## config.mk

```make
export PLATFORM = asap7
export DESIGN_NAME = cv32e41s_div_seq
export DESIGN_NICKNAME = d
export VERILOG_FILES = /design/src/rtl/cv32e41s_pkg.sv /design/src/rtl/cv32e41s_div_seq.sv
export SDC_FILE = /design/constraint.sdc
export NUM_CORES = 1
export LEC_CHECK = 0
export BUFFER_PORTS_ARGS = -buffer_cell BUFx2_ASAP7_75t_R
export CAP_MARGIN = 20
export CORE_MARGIN = 2
export CORE_UTILIZATION = 40
export CORNER = TC
export DETAILED_ROUTE_END_ITERATION = 10
export SYNTH_ARGS = -nofsm -noshare
export SYNTH_HDL_FRONTEND = slang
export SYNTH_SLANG_ARGS = --single-unit
```

## constraint.sdc

```tcl
# times in ps, capacitances in fF
create_clock -name clk -period 1190 [get_ports clk]
set_clock_uncertainty 15 [all_clocks]
set_input_delay 119 -clock clk [delete_from_list [all_inputs] [get_ports clk]]
set_output_delay 119 -clock clk [all_outputs]
set_load 0.5 [all_outputs]
```

## src/rtl/cv32e41s_pkg.sv

```systemverilog
// Shared types and helpers for the sequential divider in the EX stage.
package cv32e41s_pkg;

    typedef enum logic [1:0] {
        DIV_DIV  = 2'd0,
        DIV_DIVU = 2'd1,
        DIV_REM  = 2'd2,
        DIV_REMU = 2'd3
    } div_opcode_e;

    typedef enum logic [1:0] {
        DIV_IDLE,
        DIV_DIVIDE,
        DIV_FINISH
    } div_state_e;

    localparam logic [31:0] DIV_ZERO_QUOT = 32'hFFFFFFFF;

    function automatic logic div_is_signed(input div_opcode_e op);
        return (op == DIV_DIV) || (op == DIV_REM);
    endfunction

    function automatic logic div_is_quot(input div_opcode_e op);
        return (op == DIV_DIV) || (op == DIV_DIVU);
    endfunction

    function automatic logic [31:0] div_abs(input logic [31:0] x, input logic is_signed);
        return (is_signed && x[31]) ? -x : x;
    endfunction

    function automatic logic [31:0] div_bitrev(input logic [31:0] x);
        logic [31:0] r;
        r = '0;
        for (int unsigned i = 0; i < 32; i++) begin
            r[i] = x[31-i];
        end
        return r;
    endfunction

endpackage

```

## src/rtl/cv32e41s_div_seq.sv

```systemverilog
// Iterative restoring divider for DIV/DIVU/REM/REMU; borrows the ALU CLZ and
// shifter at accept time to skip leading zero quotient bits.
module cv32e41s_div_seq
    import cv32e41s_pkg::*;
(
    input  logic        clk,
    input  logic        rst_n,
    input  logic        kill_i,
    input  logic [1:0]  div_operator_i,
    input  logic [31:0] op_a_i,
    input  logic [31:0] op_b_i,
    input  logic        valid_i,
    output logic        ready_o,
    output logic        valid_o,
    input  logic        ready_i,
    output logic [31:0] result_o,
    output logic        alu_clz_en_o,
    output logic [31:0] alu_clz_data_rev_o,
    input  logic [5:0]  alu_clz_result_i,
    output logic        alu_shift_en_o,
    output logic [5:0]  alu_shift_amt_o,
    output logic [31:0] div_op_b_abs_o,
    input  logic [31:0] alu_op_b_shifted_i
);

    div_state_e  r_state;
    div_opcode_e r_op;
    logic        r_sign_a;
    logic        r_sign_q;
    logic [31:0] r_rem;
    logic [31:0] r_div;
    logic [31:0] r_quot;
    logic [31:0] r_result;
    logic [4:0]  r_cnt;

    div_opcode_e w_op;
    logic        w_signed;
    logic [31:0] w_a_abs;
    logic [31:0] w_b_abs;
    logic        w_accept;
    logic        w_div_zero;
    logic        w_ovf;
    logic [31:0] w_special_res;
    logic [32:0] w_diff;
    logic [31:0] w_rem_nxt;
    logic [31:0] w_quot_nxt;
    logic [31:0] w_final;
    logic        w_unused_clz_msb;

    assign w_op     = div_opcode_e'(div_operator_i);
    assign w_signed = div_is_signed(w_op);
    assign w_a_abs  = div_abs(op_a_i, w_signed);
    assign w_b_abs  = div_abs(op_b_i, w_signed);

    assign ready_o  = (r_state == DIV_IDLE);
    assign valid_o  = (r_state == DIV_FINISH);
    assign result_o = r_result;
    assign w_accept = valid_i && ready_o && !kill_i;

    assign alu_clz_en_o       = ready_o && valid_i;
    assign alu_shift_en_o     = ready_o && valid_i;
    assign alu_clz_data_rev_o = div_bitrev(w_b_abs);
    assign alu_shift_amt_o    = {1'b0, alu_clz_result_i[4:0]};
    assign div_op_b_abs_o     = w_b_abs;
    // Zero divisor is detected directly on op_b, so the CLZ "32" flag is not needed.
    assign w_unused_clz_msb   = alu_clz_result_i[5];

    assign w_div_zero = (op_b_i == '0);
    assign w_ovf      = w_signed && (op_a_i == 32'h80000000) && (op_b_i == 32'hFFFFFFFF);
    assign w_special_res = w_div_zero ? (div_is_quot(w_op) ? DIV_ZERO_QUOT : op_a_i)
                                      : (div_is_quot(w_op) ? 32'h80000000 : '0);

    assign w_diff     = {1'b0, r_rem} - {1'b0, r_div};
    assign w_rem_nxt  = w_diff[32] ? r_rem : w_diff[31:0];
    assign w_quot_nxt = {r_quot[30:0], ~w_diff[32]};
    assign w_final    = div_is_quot(r_op) ? (r_sign_q ? -w_quot_nxt : w_quot_nxt)
                                          : (r_sign_a ? -w_rem_nxt  : w_rem_nxt);

    always_ff @(posedge clk or negedge rst_n) begin
        if (!rst_n) begin
            r_state  <= DIV_IDLE;
            r_op     <= DIV_DIV;
            r_sign_a <= 1'b0;
            r_sign_q <= 1'b0;
            r_rem    <= '0;
            r_div    <= '0;
            r_quot   <= '0;
            r_result <= '0;
            r_cnt    <= '0;
        end else if (kill_i) begin
            r_state  <= DIV_IDLE;
            r_result <= '0;
        end else begin
            case (r_state)
                DIV_IDLE: begin
                    if (w_accept) begin
                        r_op     <= w_op;
                        r_sign_a <= w_signed & op_a_i[31];
                        r_sign_q <= w_signed & (op_a_i[31] ^ op_b_i[31]);
                        r_rem    <= w_a_abs;
                        r_div    <= alu_op_b_shifted_i;
                        r_quot   <= '0;
                        r_cnt    <= alu_clz_result_i[4:0];
                        if (w_div_zero || w_ovf) begin
                            r_result <= w_special_res;
                            r_state  <= DIV_FINISH;
                        end else begin
                            r_state  <= DIV_DIVIDE;
                        end
                    end
                end
                DIV_DIVIDE: begin
                    r_rem  <= w_rem_nxt;
                    r_quot <= w_quot_nxt;
                    r_div  <= r_div >> 1;
                    if (r_cnt == '0) begin
                        r_result <= w_final;
                        r_state  <= DIV_FINISH;
                    end else begin
                        r_cnt <= r_cnt - 5'd1;
                    end
                end
                DIV_FINISH: begin
                    if (ready_i) begin
                        r_state  <= DIV_IDLE;
                        r_result <= '0;
                    end
                end
                default: r_state <= DIV_IDLE;
            endcase
        end
    end

endmodule
```

# == Yosys cells after proc, flatten, opt, wreduce, memory -nomap -nowiden ==
# Cells that the tools add are included.
# classes
add_sub_neg,6
eq_ne,13
mux,30
bitwise,5
n_reduce_logical,23
# ops
operator,count
2-to-1 mux 32 bit,16
negator 32 bit,4
one-hot mux 32 bit (2 select lines),2
one-hot mux 32 bit (3 select lines),1
"== test 32 bit, second input constant",2
one-hot mux 31 bit (2 select lines),1
subtractor 32 x 32 -> 33 bit,1
logical NOT 32 bit,1
2-to-1 mux 31 bit,1
2-to-1 mux 2 bit,5
2-to-1 mux 5 bit,2
one-hot mux 5 bit (2 select lines),1
"!= test 3 x 2 -> 1 bit, second input constant",3
AND reduction 3 bit,3
"== test 2 x 1 -> 1 bit, second input constant",3
logical AND 1 bit,6
logical NOT 2 bit,3
one-hot mux 2 bit (3 select lines),1
logical NOT 5 bit,1
AND reduction 5 bit,1
"subtractor 5 x 1 -> 5 bit, second input constant",1
"== test 2 bit, second input constant",2
logical OR 1 bit,4
AND reduction 4 bit,1
other kinds (9),11
# word_totals
regBits,138
in_bits,109
wordCells,86

# == Depth between registers and ports, before layout ==
# Gate-level depths: netlist of the first run.
# logic_depth
ltp_word,9
depth_mapped,18

# == Least setup slack after synthesis of the first run ==
# OpenSTA, ideal clock, no wires.
# synth_path
path_type,in2reg
from,input op_b_i[4]
to,register r_result[25] (netlist: result_o[25])
arrival_ps,577.7
t_required_ps,1153.6
setup_slack_ps,575.8
stages,14
path_cell_list,OR5x1 > OR3x1 > OR3x1 > OR4x1 > BUFx3 > OR3x1 > OR3x1 > OA211x2 > OAI21x1 > AND3x1 > AND2x2 > BUFx3 > OA21x2 > AO221x1
# synth_between
elab_chain_cells,6
word_cells_on_any_way,11
cone_classes,2 x eq/ne; 5 x mux; 4 x reduce/logical
# synth_lines
element,line,source
from (decl),cv32e41s_div_seq.sv:11,"input logic [31:0] op_b_i,"
logical NOT 32 bit,cv32e41s_div_seq.sv:68,assign w_div_zero = (op_b_i == '0);
2-to-1 mux 32 bit,cv32e41s_div_seq.sv:70,assign w_special_res = w_div_zero ? (div_is_quot(w_op) ? DIV_ZERO_QUOT : op_a_i)
2-to-1 mux 32 bit,cv32e41s_div_seq.sv:104,if (w_div_zero || w_ovf) begin
2-to-1 mux 32 bit,cv32e41s_div_seq.sv:96,if (w_accept) begin
one-hot mux 32 bit (3 select lines),cv32e41s_div_seq.sv:94,case (r_state)
2-to-1 mux 32 bit,cv32e41s_div_seq.sv:90,end else if (kill_i) begin
to (signal assigned),cv32e41s_div_seq.sv:105,r_result <= w_special_res;
to (signal assigned),cv32e41s_div_seq.sv:117,r_result <= w_final;
to (decl),cv32e41s_div_seq.sv:33,logic [31:0] r_result;
# Several ways; a longest one is shown, not always the timed one. The select of a mux whose other input is x is not followed.
# A chain may end at the register's enable or synchronous reset.

# == Worst setup path after layout of the first run ==
# layout_path
from,register r_div[18]
to,register r_result[18] (netlist: result_o[18])
# layout_between
elab_chain_cells,8
word_cells_on_any_way,11
cone_classes,3 x add/sub; 7 x mux; 1 x bitwise
# layout_lines
element,line,source
from (decl),cv32e41s_div_seq.sv:31,logic [31:0] r_div;
from (signal assigned),cv32e41s_div_seq.sv:101,r_div <= alu_op_b_shifted_i;
from (signal assigned),cv32e41s_div_seq.sv:115,r_div <= r_div >> 1;
subtractor 32 x 32 -> 33 bit *,cv32e41s_div_seq.sv:73,"assign w_diff = {1'b0, r_rem} - {1'b0, r_div};"
2-to-1 mux 32 bit / inverter 1 bit (equally long branches),"cv32e41s_div_seq.sv:74, cv32e41s_div_seq.sv:75",
"negator 32 bit, on equally long branches","cv32e41s_div_seq.sv:77, cv32e41s_div_seq.sv:76",
"2-to-1 mux 32 bit, on equally long branches","cv32e41s_div_seq.sv:77, cv32e41s_div_seq.sv:76",
2-to-1 mux 32 bit *,cv32e41s_div_seq.sv:76,assign w_final = div_is_quot(r_op) ? (r_sign_q ? -w_quot_nxt : w_quot_nxt)
2-to-1 mux 32 bit *,cv32e41s_div_seq.sv:116,if (r_cnt == '0) begin
one-hot mux 32 bit (3 select lines) *,cv32e41s_div_seq.sv:94,
2-to-1 mux 32 bit *,cv32e41s_div_seq.sv:90,
# Every way passes the cells marked *; elsewhere a longest branch is shown, timed or not. The select of a mux whose other input is x is not followed.

==> results of run 1 <==
==> critical path, cell delays in order, from the launching register on <==
cell	delay, ps
DFFASRHQNx1	93
XNOR2x1	41
AND2x2	26
AO32x1	53
NAND3x1	47
AND4x2	74
AND2x2	83
OA21x2	59
AND3x1	42
AND5x1	44
OR2x2	21
XNOR2x2	39
AO222x2	44
AO22x1	28
==> registers in the layout, summed over array words and instances, names as in the netlist <==
register,cells
r_cnt,5
r_div,32
r_op,1
r_quot,31
r_rem,32
r_sign_a,1
r_sign_q,1
r_state,2
result_o,32
==> final cells by class <==
type	count	area share (%)
clock buffers	19	2.39
clock inverters	13	1.24
inverters	126	2.33
multi-input cells	1238	60.7
flip-flops and latches	137	21.8
well taps	168	2.06
tie cells	138	2.54
repair buffers	222	6.90
==> through the flow <==
stage	utilization [%]	cell area [um^2]	std cells	worst slack, ps
after detailed placement	44.1	229	2029	449
after global placement	44.0	229	2028	450
final	45.7	238	2061	451
after floorplan	-	219	1772	576
after CTS	45.7	238	2061	468
after global routing	45.7	238	2061	436
==> layer usage <==
metal	wire length, um	global-route usage (%)	share of wire [%]
M7	0	0	0
M6	0	0	0
M5	162	2.44	2.4
M4	1030	5.76	15
M3	3070	20.0	45
M2	2490	25.0	37
==> placed cells by master, fill, tap and decap left out, types with 15 or more instances in the layout <==
cell type	instances
BUFx2	211
AO21x1	148
DFFASRHQNx1	137
TIEHIx1	137
INVx1	124
XNOR2x2	109
OA21x2	102
AND2x2	100
NAND2x1	92
OR3x1	77
AND3x1	58
OAI21x1	51
XOR2x2	50
AND4x1	44
AO222x2	40
OA211x2	39
OAI22x1	33
OR4x1	29
OR2x2	29
NOR2x1	28
AO22x1	22
AOI21x1	19
AO32x1	19
AO221x1	16
BUFx16f	16
AND5x1	15
==> where the power goes <==
group / switching (W) / internal, W / total [W]
Combinational: 0.000577 / 0.000488 / 0.00106
Sequential: 0.0000534 / 0.000154 / 0.000208
Clock: 0.0000784 / 0.000109 / 0.000188
Total: 0.000709 / 0.000751 / 0.00146
==> cell families (layout without fill, tap and decap cells) <==
group / after synthesis / count (layout) / synth area share [%]
compound gates: 557 / 557 / 32.3
simple gates: 505 / 505 / 22.5
buf+inv: 259 / 380 / 7.53
xor+xnor: 167 / 167 / 12.7
flops: 137 / 137 / 24.4
fa+ha+maj: 9 / 9 / 0.590
other cells: 2 / 138 / 0.0411
==> how the worst max path moves through the flow <==
| stage | startpoint | end | slack [ps] |
|---|---|---|---|
| global placement | op_b_i[0] | result_o[30] | 450 |
| CTS | r_div[0] | result_o[31] | 468 |
| finish | r_div[18] | result_o[18] | 451 |
| detailed placement | op_b_i[0] | result_o[1] | 449 |
| global route | r_div[0] | result_o[31] | 436 |
| floorplan | op_b_i[4] | result_o[25] | 576 |
==> impl_metrics.ini, run 1 <==
[clock_tree]
root_buffer = BUFx8
path_clk_slew_ps = 13
post-cts-setup-buffers = 0
post_cts_resized = 0
htree_levels = 4
clkLatencyLatePin_ps = 85
cts_inserted_buffers = 17
cts_tree = built
cts.sinks = 137
ctsHoldBuffers = 0
cts_buffer_depth = 2

[timing]
rsz0062_at_grt = false
max-slew-margin-rel_pct = 15.3
fmax_ghz = 1.35
slew_viol_final = 0
setup_violations = 0
finalCritPeriodShare_pct = 62.1
tightest_slew_ps = 271
finalSetupTns_ps = 0
period_needed_ps = 739
hold_slack_ps = 40.3
final-hold-violation-count = 0

[synthesis]
synth_commonest_cells = AO21x1 (148), DFFASRHQNx1 (137), INVx1 (124), BUFx2 (112), XNOR2x2 (109)
synth.area.top_cells = DFFASRHQNx1 (24%), XNOR2x2 (8.2%), AO21x1 (6.1%)
syn_area_per_cell_um2 = 0.130
ys_seq_area_share_pct = 24.4
synthArstFlopShare_pct = 100
synth_top_area_share_pct = 24.4
netlist_area_um2 = 213
yosysMostFrequentCell = AO21x1
synth-seq-cells = 137
synth-warning-count = 1
synth_flop_cell = DFFASRHQNx1
ys_types = 52
synth_cells = 1636
synth_area_leader_cell = DFFASRHQNx1

[route]
dr.pass1.iters = 4
drtIter0Drc = 438
ant_nets = 0
wirelength_um = 6760
wl_per_cell_um = 3.28
drc = 0
vias_per_cell = 8.82
via_count = 18200

[worst_setup_path]
critPathRequiredTime_ps = 1251
rrSetupSlack_ps = 451
r2r_cells = 13
r2r_start = r_div[18]
worst-path-max-fanout = 29
path_class = register to register
r2r-end = result_o[18]
cp-end-kind = register
critical_path_arrival_ps = 801
start_kind = register

[die]
chipWidth_um = 27.1
core-area_um2 = 521
io_pins = 215
die-area_um2 = 732
fp-row-count = 84
initial_utilization_pct = 40.8
dieHeight_um = 27.1

[global_route]
grt_max_degree = 70
grt_pass1_wl_um = 9770
grt.total_usage_pct = 10.8
grt_pass1_vias = 15700
grt_overflow = 0

[cells_and_area]
regArea_um2 = 51.9
num-fill-cells = 2786
syn_to_final_growth_pct = 12.0
fin_nets = 1990
multiInputGateArea_um2 = 145
n_antenna_cell = 0
drive_gt1_share_pct = 41.2

[place]
place.gp.congestion = 0.621
hpwl_um = 5280
portBuffers = 212

[job]
drv_cap = 0

[run_status]
status = finished, final reports clean

[pwr]
power_density_mw_per_mm2 = 6130
p_total_w = 0.00146
p_leak_nw = 175
vdd_drop_max_mv = 1.60

[min_path]
holdCritPathClass = input pin to asynchronous set/reset pin
(Power assumes the default switching activity.)
==> run 2: changes to the inputs <==
==> constraint.sdc (replaced) <==
# times in ps, capacitances in fF
create_clock -name clk -period 637 [get_ports clk]
set_clock_uncertainty 15 [all_clocks]
set_input_delay 63.7 -clock clk [delete_from_list [all_inputs] [get_ports clk]]
set_output_delay 63.7 -clock clk [all_outputs]
set_load 0.5 [all_outputs]
==> run 2 against run 1 <==
  * Worst hold slack got worse by 37 ps
  * Wire length rose by 2.7%
  * Cell area rose by 4.5%
  * Flip-flop and latch count did not move
  * Cell count rose by 6.6%
  * Non-clock buffer count rose by 134
  * Combinational power rose by 100%
  * Sequential share of layout area fell by 0.95 points
  * Via count rose by 4.0%
  * Global-route usage rose by 0.085 points
  * Highest routed layer is now M7
==> impl_metrics.ini, run 2 (same netlist as run 1, synthesis figures left out) <==
[place]
portBuffers = 212
hpwl_um = 5430
place.gp.congestion = 0.653
dp_cells = 2085

[route]
via_count = 18900
drc = 0
ant_nets = 0
wl_per_cell_um = 3.16
vias_per_cell = 8.61
drtIter0Drc = 442
wirelength_um = 6940
dr.pass1.iters = 4

[clock_tree]
cts_inserted_buffers = 17
path_clk_slew_ps = 15
clkLatencyLatePin_ps = 97
root_buffer = BUFx8
htree_levels = 4
cts_tree = built
cts_buffer_depth = 2
cts.sinks = 137

[worst_setup_path]
start_kind = register
worst-path-max-fanout = 13
r2r_start = r_rem[16]
cpPeakStageDelay_ps = 84
path_class = register to register
critical_path_arrival_ps = 690
setup.worst_path.start = r_rem[16]
critPathRequiredTime_ps = 696
path_common_cell = AO21x1
cp_top_family = simple AND/OR/NAND/NOR gates
slowest_stage = DFFASRHQNx1
crit_chain = INVx1 > AO22x1 > AO32x1 > NAND3x1 > AND4x2 > BUFx3 > AND2x4 > BUFx6f > AND3x1 > AO21x1 > AND5x1 > AO21x1 > XNOR2x2 > AO22x1 > AO21x1
cp-end-kind = register
cp.buffers_inverters = 3

[die]
die-area_um2 = 732
dieHeight_um = 27.1
chipWidth_um = 27.1
io_pins = 215
fp-row-count = 84
initial_utilization_pct = 40.8
core-area_um2 = 521

[global_route]
grt_max_degree = 103
grt_overflow = 0
grt_pass1_wl_um = 9850
grt.total_usage_pct = 10.9
grt_pass1_vias = 16100

[timing]
final-hold-violation-count = 0
fmax_ghz = 1.58
finalSetupTns_ps = 0
period_needed_ps = 631
finalCritPeriodShare_pct = 99.0
max-slew-margin-rel_pct = 24.0
setup_violations = 0
tightest_slew_ps = 243
slew_viol_final = 0
rsz0062_at_grt = false

[cells_and_area]
layout_common_cells = BUFx2 (277), AO21x1 (148), DFFASRHQNx1 (137), TIEHIx1 (137), INVx1 (122)
drive_gt1_share_pct = 45.4
n_antenna_cell = 0
mostFrequentLayoutCell = BUFx2
fin_nets = 2126
syn_to_final_growth_pct = 17.0
num-fill-cells = 2785
final_cells = 2197

[pwr]
power_density_mw_per_mm2 = 11500
p_leak_nw = 189
vdd_drop_max_mv = 3.54

[job]
drv_cap = 0

[run_status]
status = finished, final reports clean

[min_path]
holdCritPathClass = input pin to asynchronous set/reset pin
-- run 2: timing repair --
action | 4_1_cts | 5_1_grt
gates cloned | 0 | 3
setup endpoints to repair | 1 | 17
endpoints found under the hold margin | 76 | 21
hold buffers | 44 | 21
setup buffers | 0 | 12
pin swaps | 1 | 9
gates resized for setup | 0 | 14
-- run 2: worst register-to-register path, stage delays in order, from the launching register on --
cell	delay [ps]
DFFASRHQNx1	84
INVx1	22
AO22x1	32
AO32x1	42
NAND3x1	37
AND4x2	54
BUFx3	38
AND2x4	39
BUFx6f	30
AND3x1	27
AO21x1	34
AND5x1	50
AO21x1	22
XNOR2x2	37
AO22x1	27
AO21x1	20
-- run 2: routing by layer --
metal / GRT usage (%) / up-vias / routed length [um]
M7: 0.0992 / - / 7
M6: 0.00837 / 6 / 5
M5: 2.38 / 8 / 178
M4: 5.75 / 166 / 1000
M3: 20.6 / 1484 / 3190
M2: 24.7 / 10700 / 2550
M1: - / 6576 / -
-- run 2: final cells by class --
class | count | area [um^2] | area share (%)
Multi-Input combinational cell | 1240 | 145 | 58.3
Inverter | 126 | 5.57 | 2.24
Tap cell | 168 | 4.90 | 1.97
Clock inverter | 13 | 2.19 | 0.879
Sequential cell | 137 | 51.9 | 20.9
Tie cell | 138 | 6.04 | 2.43
Clock buffer | 19 | 5.55 | 2.23
Timing Repair Buffer | 356 | 27.5 | 11.0
-- run 2: worst paths after layout --
kind                                 to  slack, ps  cells past startpoint
min in group clk               r_div[0]          4                      3
min                            r_div[6]          3                      4
max                        result_o[24]          6                     15
min reg2reg                 result_o[1]         42                      1
max in group asynchronous    r_quot[18]        458                      5
max reg2reg                result_o[24]          6                     15
-- run 2: stage by stage --
| stage | hold slack, ps | cell area [um^2] | setup WS [ps] | total power (W) | utilization, % |
|---|---|---|---|---|---|
| detailed placement | 42.1 | 235 | 11.3 | 0.00242 | 45.1 |
| floorplan | 27.5 | 219 | 36.8 | 0.00207 | - |
| global route | 0.835 | 249 | 0.744 | 0.00294 | 47.8 |
| CTS | 1.21 | 245 | 1.63 | 0.00278 | 47.2 |
| finish | 3.44 | 249 | 6.07 | 0.00285 | 47.8 |
| global placement | 42.2 | 235 | 12.0 | 0.00242 | 45.1 |
-- run 2: where the power goes --
group          switching (W)  total [W]  internal, W
registers          0.0000839   0.000372     0.000288
logic                0.00113    0.00214      0.00101
clock network       0.000141   0.000338     0.000198
total                0.00136    0.00285      0.00150
==> run 3: changes to the inputs <==
--- a/config.mk
+++ b/config.mk
@@ -8,9 +8,10 @@
 export BUFFER_PORTS_ARGS = -buffer_cell BUFx2_ASAP7_75t_R
 export CAP_MARGIN = 20
 export CORE_MARGIN = 2
-export CORE_UTILIZATION = 40
+export CORE_UTILIZATION = 54
 export CORNER = TC
 export DETAILED_ROUTE_END_ITERATION = 10
+export PLACE_DENSITY = 0.8
 export SYNTH_ARGS = -nofsm -noshare
 export SYNTH_HDL_FRONTEND = slang
 export SYNTH_SLANG_ARGS = --single-unit
==> run 3 against run 2 <==
  * Sequential share of layout area up 0.35 points
  * Total power is 6.6% lower
  * Global-route usage rose by 1.5 points
  * Cell count fell by 1.3%
  * Wire length fell by 13%
  * First-iteration DRC count down 12%
  * Die area is 22% lower
  * Cell area down 1.6%
  * Via count fell by 3.1%
  * Flip-flop and latch count is the same
  * Worst setup slack improved by 5.9 ps
==> impl_metrics.ini, run 3 (same netlist as run 1, synthesis figures left out) <==
[global_route]
grt_overflow = 0
grt_pass1_wl_um = 8970
grt.total_usage_pct = 12.4
grt_max_degree = 82
grt_pass1_vias = 16200

[timing]
finalCritPeriodShare_pct = 98.1
hold_slack_ps = 4.09
tightest_slew_ps = 243
setup_violations = 0
max-slew-margin-rel_pct = 24.0
period_needed_ps = 625
fmax_ghz = 1.60
final-hold-violation-count = 0
slew_viol_final = 0

[die]
dieHeight_um = 23.8
chipWidth_um = 23.8
fp-row-count = 72
die-area_um2 = 568
io_pins = 215
core-area_um2 = 384
initial_utilization_pct = 55.3

[route]
via_count = 18300
m3_length_um = 2940
wl_per_cell_um = 2.78
ant_nets = 0
vias_per_cell = 8.44
routed-wl-m4_um = 977
highest_layer = M7
dr.pass1.iters = 4
wirelength_um = 6040
drtIter0Drc = 391
drc = 0
wl_m2_um = 1910

[clock_tree]
clkLatencyLatePin_ps = 95
htree_levels = 4
cts_buffer_depth = 2
cts_tree = built
cts.sinks = 137
path_clk_slew_ps = 16
cts_inserted_buffers = 17
root_buffer = BUFx4

[place]
portBuffers = 212
place.gp.congestion = 0.641
hpwl_um = 4750

[cells_and_area]
fin_nets = 2123
n_antenna_cell = 0
drive_gt1_share_pct = 45.2
mostFrequentLayoutCell = BUFx2
layout_common_cells = BUFx2 (288), AO21x1 (148), DFFASRHQNx1 (137), TIEHIx1 (137), INVx1 (123)
syn_to_final_growth_pct = 15.1

[run_status]
status = finished, final reports clean

[worst_setup_path]
path_class = register to register
worst-path-max-fanout = 13
start_kind = register
critPathRequiredTime_ps = 689
cp-end-kind = register
critical_path_arrival_ps = 677

[min_path]
holdCritPathClass = input pin to asynchronous set/reset pin

[pwr]
power_density_mw_per_mm2 = 10900
p_total_w = 0.00267
p_leak_nw = 185
vdd_drop_max_mv = 4.21

[job]
drv_cap = 0
## run 3: path summary, 6_finish.rpt
kind / depth (start not counted) / slack [ps] / end / from
setup / recovery: 16 / 12 / result_o[31] / r_div[0]
hold / removal: 3 / 4 / r_div[18] / rst_n
setup reg to reg: 16 / 12 / result_o[31] / r_div[0]
hold reg to reg: 1 / 42 / result_o[4] / result_o[4]
max in group asynchronous: 4 / 475 / r_quot[27] / rst_n
min in group clk: 4 / 6 / result_o[14] / op_a_i[14]
## run 3: what timing repair did
| item | 4_1_cts | 5_1_grt |
|---|---|---|
| hold buffers | 64 | 12 |
| setup buffers | 0 | 10 |
| setup endpoints to repair | 0 | 17 |
| gates resized for setup | 0 | 5 |
| hold endpoints to repair | 99 | 12 |
## run 3: per-stage QoR
| step | setup WS [ps] | TNS, ps | std cells | utilization [%] | instance area [um^2] |
|---|---|---|---|---|---|
| global route | -2.17 | -2.17 | 2169 | 63.7 | 245 |
| detailed placement | 16.6 | 0 | 2051 | 60.6 | 233 |
| global placement | 21.0 | 0 | 2051 | 60.6 | 233 |
| CTS | 5.70 | 0 | 2146 | 63.1 | 243 |
| floorplan | 36.8 | 0 | 1772 | - | 219 |
| finish | 11.9 | 0 | 2169 | 63.7 | 245 |
## run 3: power breakdown
part,switching (W),internal (W)
sequential,0.0000875,0.000287
clock,0.000110,0.000147
combinational,0.00106,0.000976
total,0.00125,0.00141
## run 3: metal layers
layer  vias to the layer above  global-route usage, %
M4                         169                   5.43
M5                           4                   3.27
M3                        1578                   25.3
M7                           -                 0.0893
M2                        9993                   26.4
M1                        6567                      -
M6                           2                 0.0108
## run 3: worst max-delay path: stages, from the launching register on
cell and delay, ps:
DFFASRHQNx1 65, INVx2 16, AND2x2 24, FAx1 23, INVx1 17, MAJx2 33
AO211x2 38, AO31x2 27, AO31x2 48, AO221x1 40, XNOR2x2 42, AOI221x1 41
AND5x1 54, AND5x1 47, NOR3x1 21, OA31x2 29, OAI21x1 13
## run 3: layout make-up
cell class / count / area [um^2]
clock buffer: 23 / 4.37
clock inverter: 8 / 0.729
fill: 2040 / 139
inverter: 126 / 5.55
multi-input combinational: 1239 / 145
sequential: 137 / 51.9
tap: 144 / 4.20
tie: 138 / 6.04
timing repair buffer: 354 / 27.1
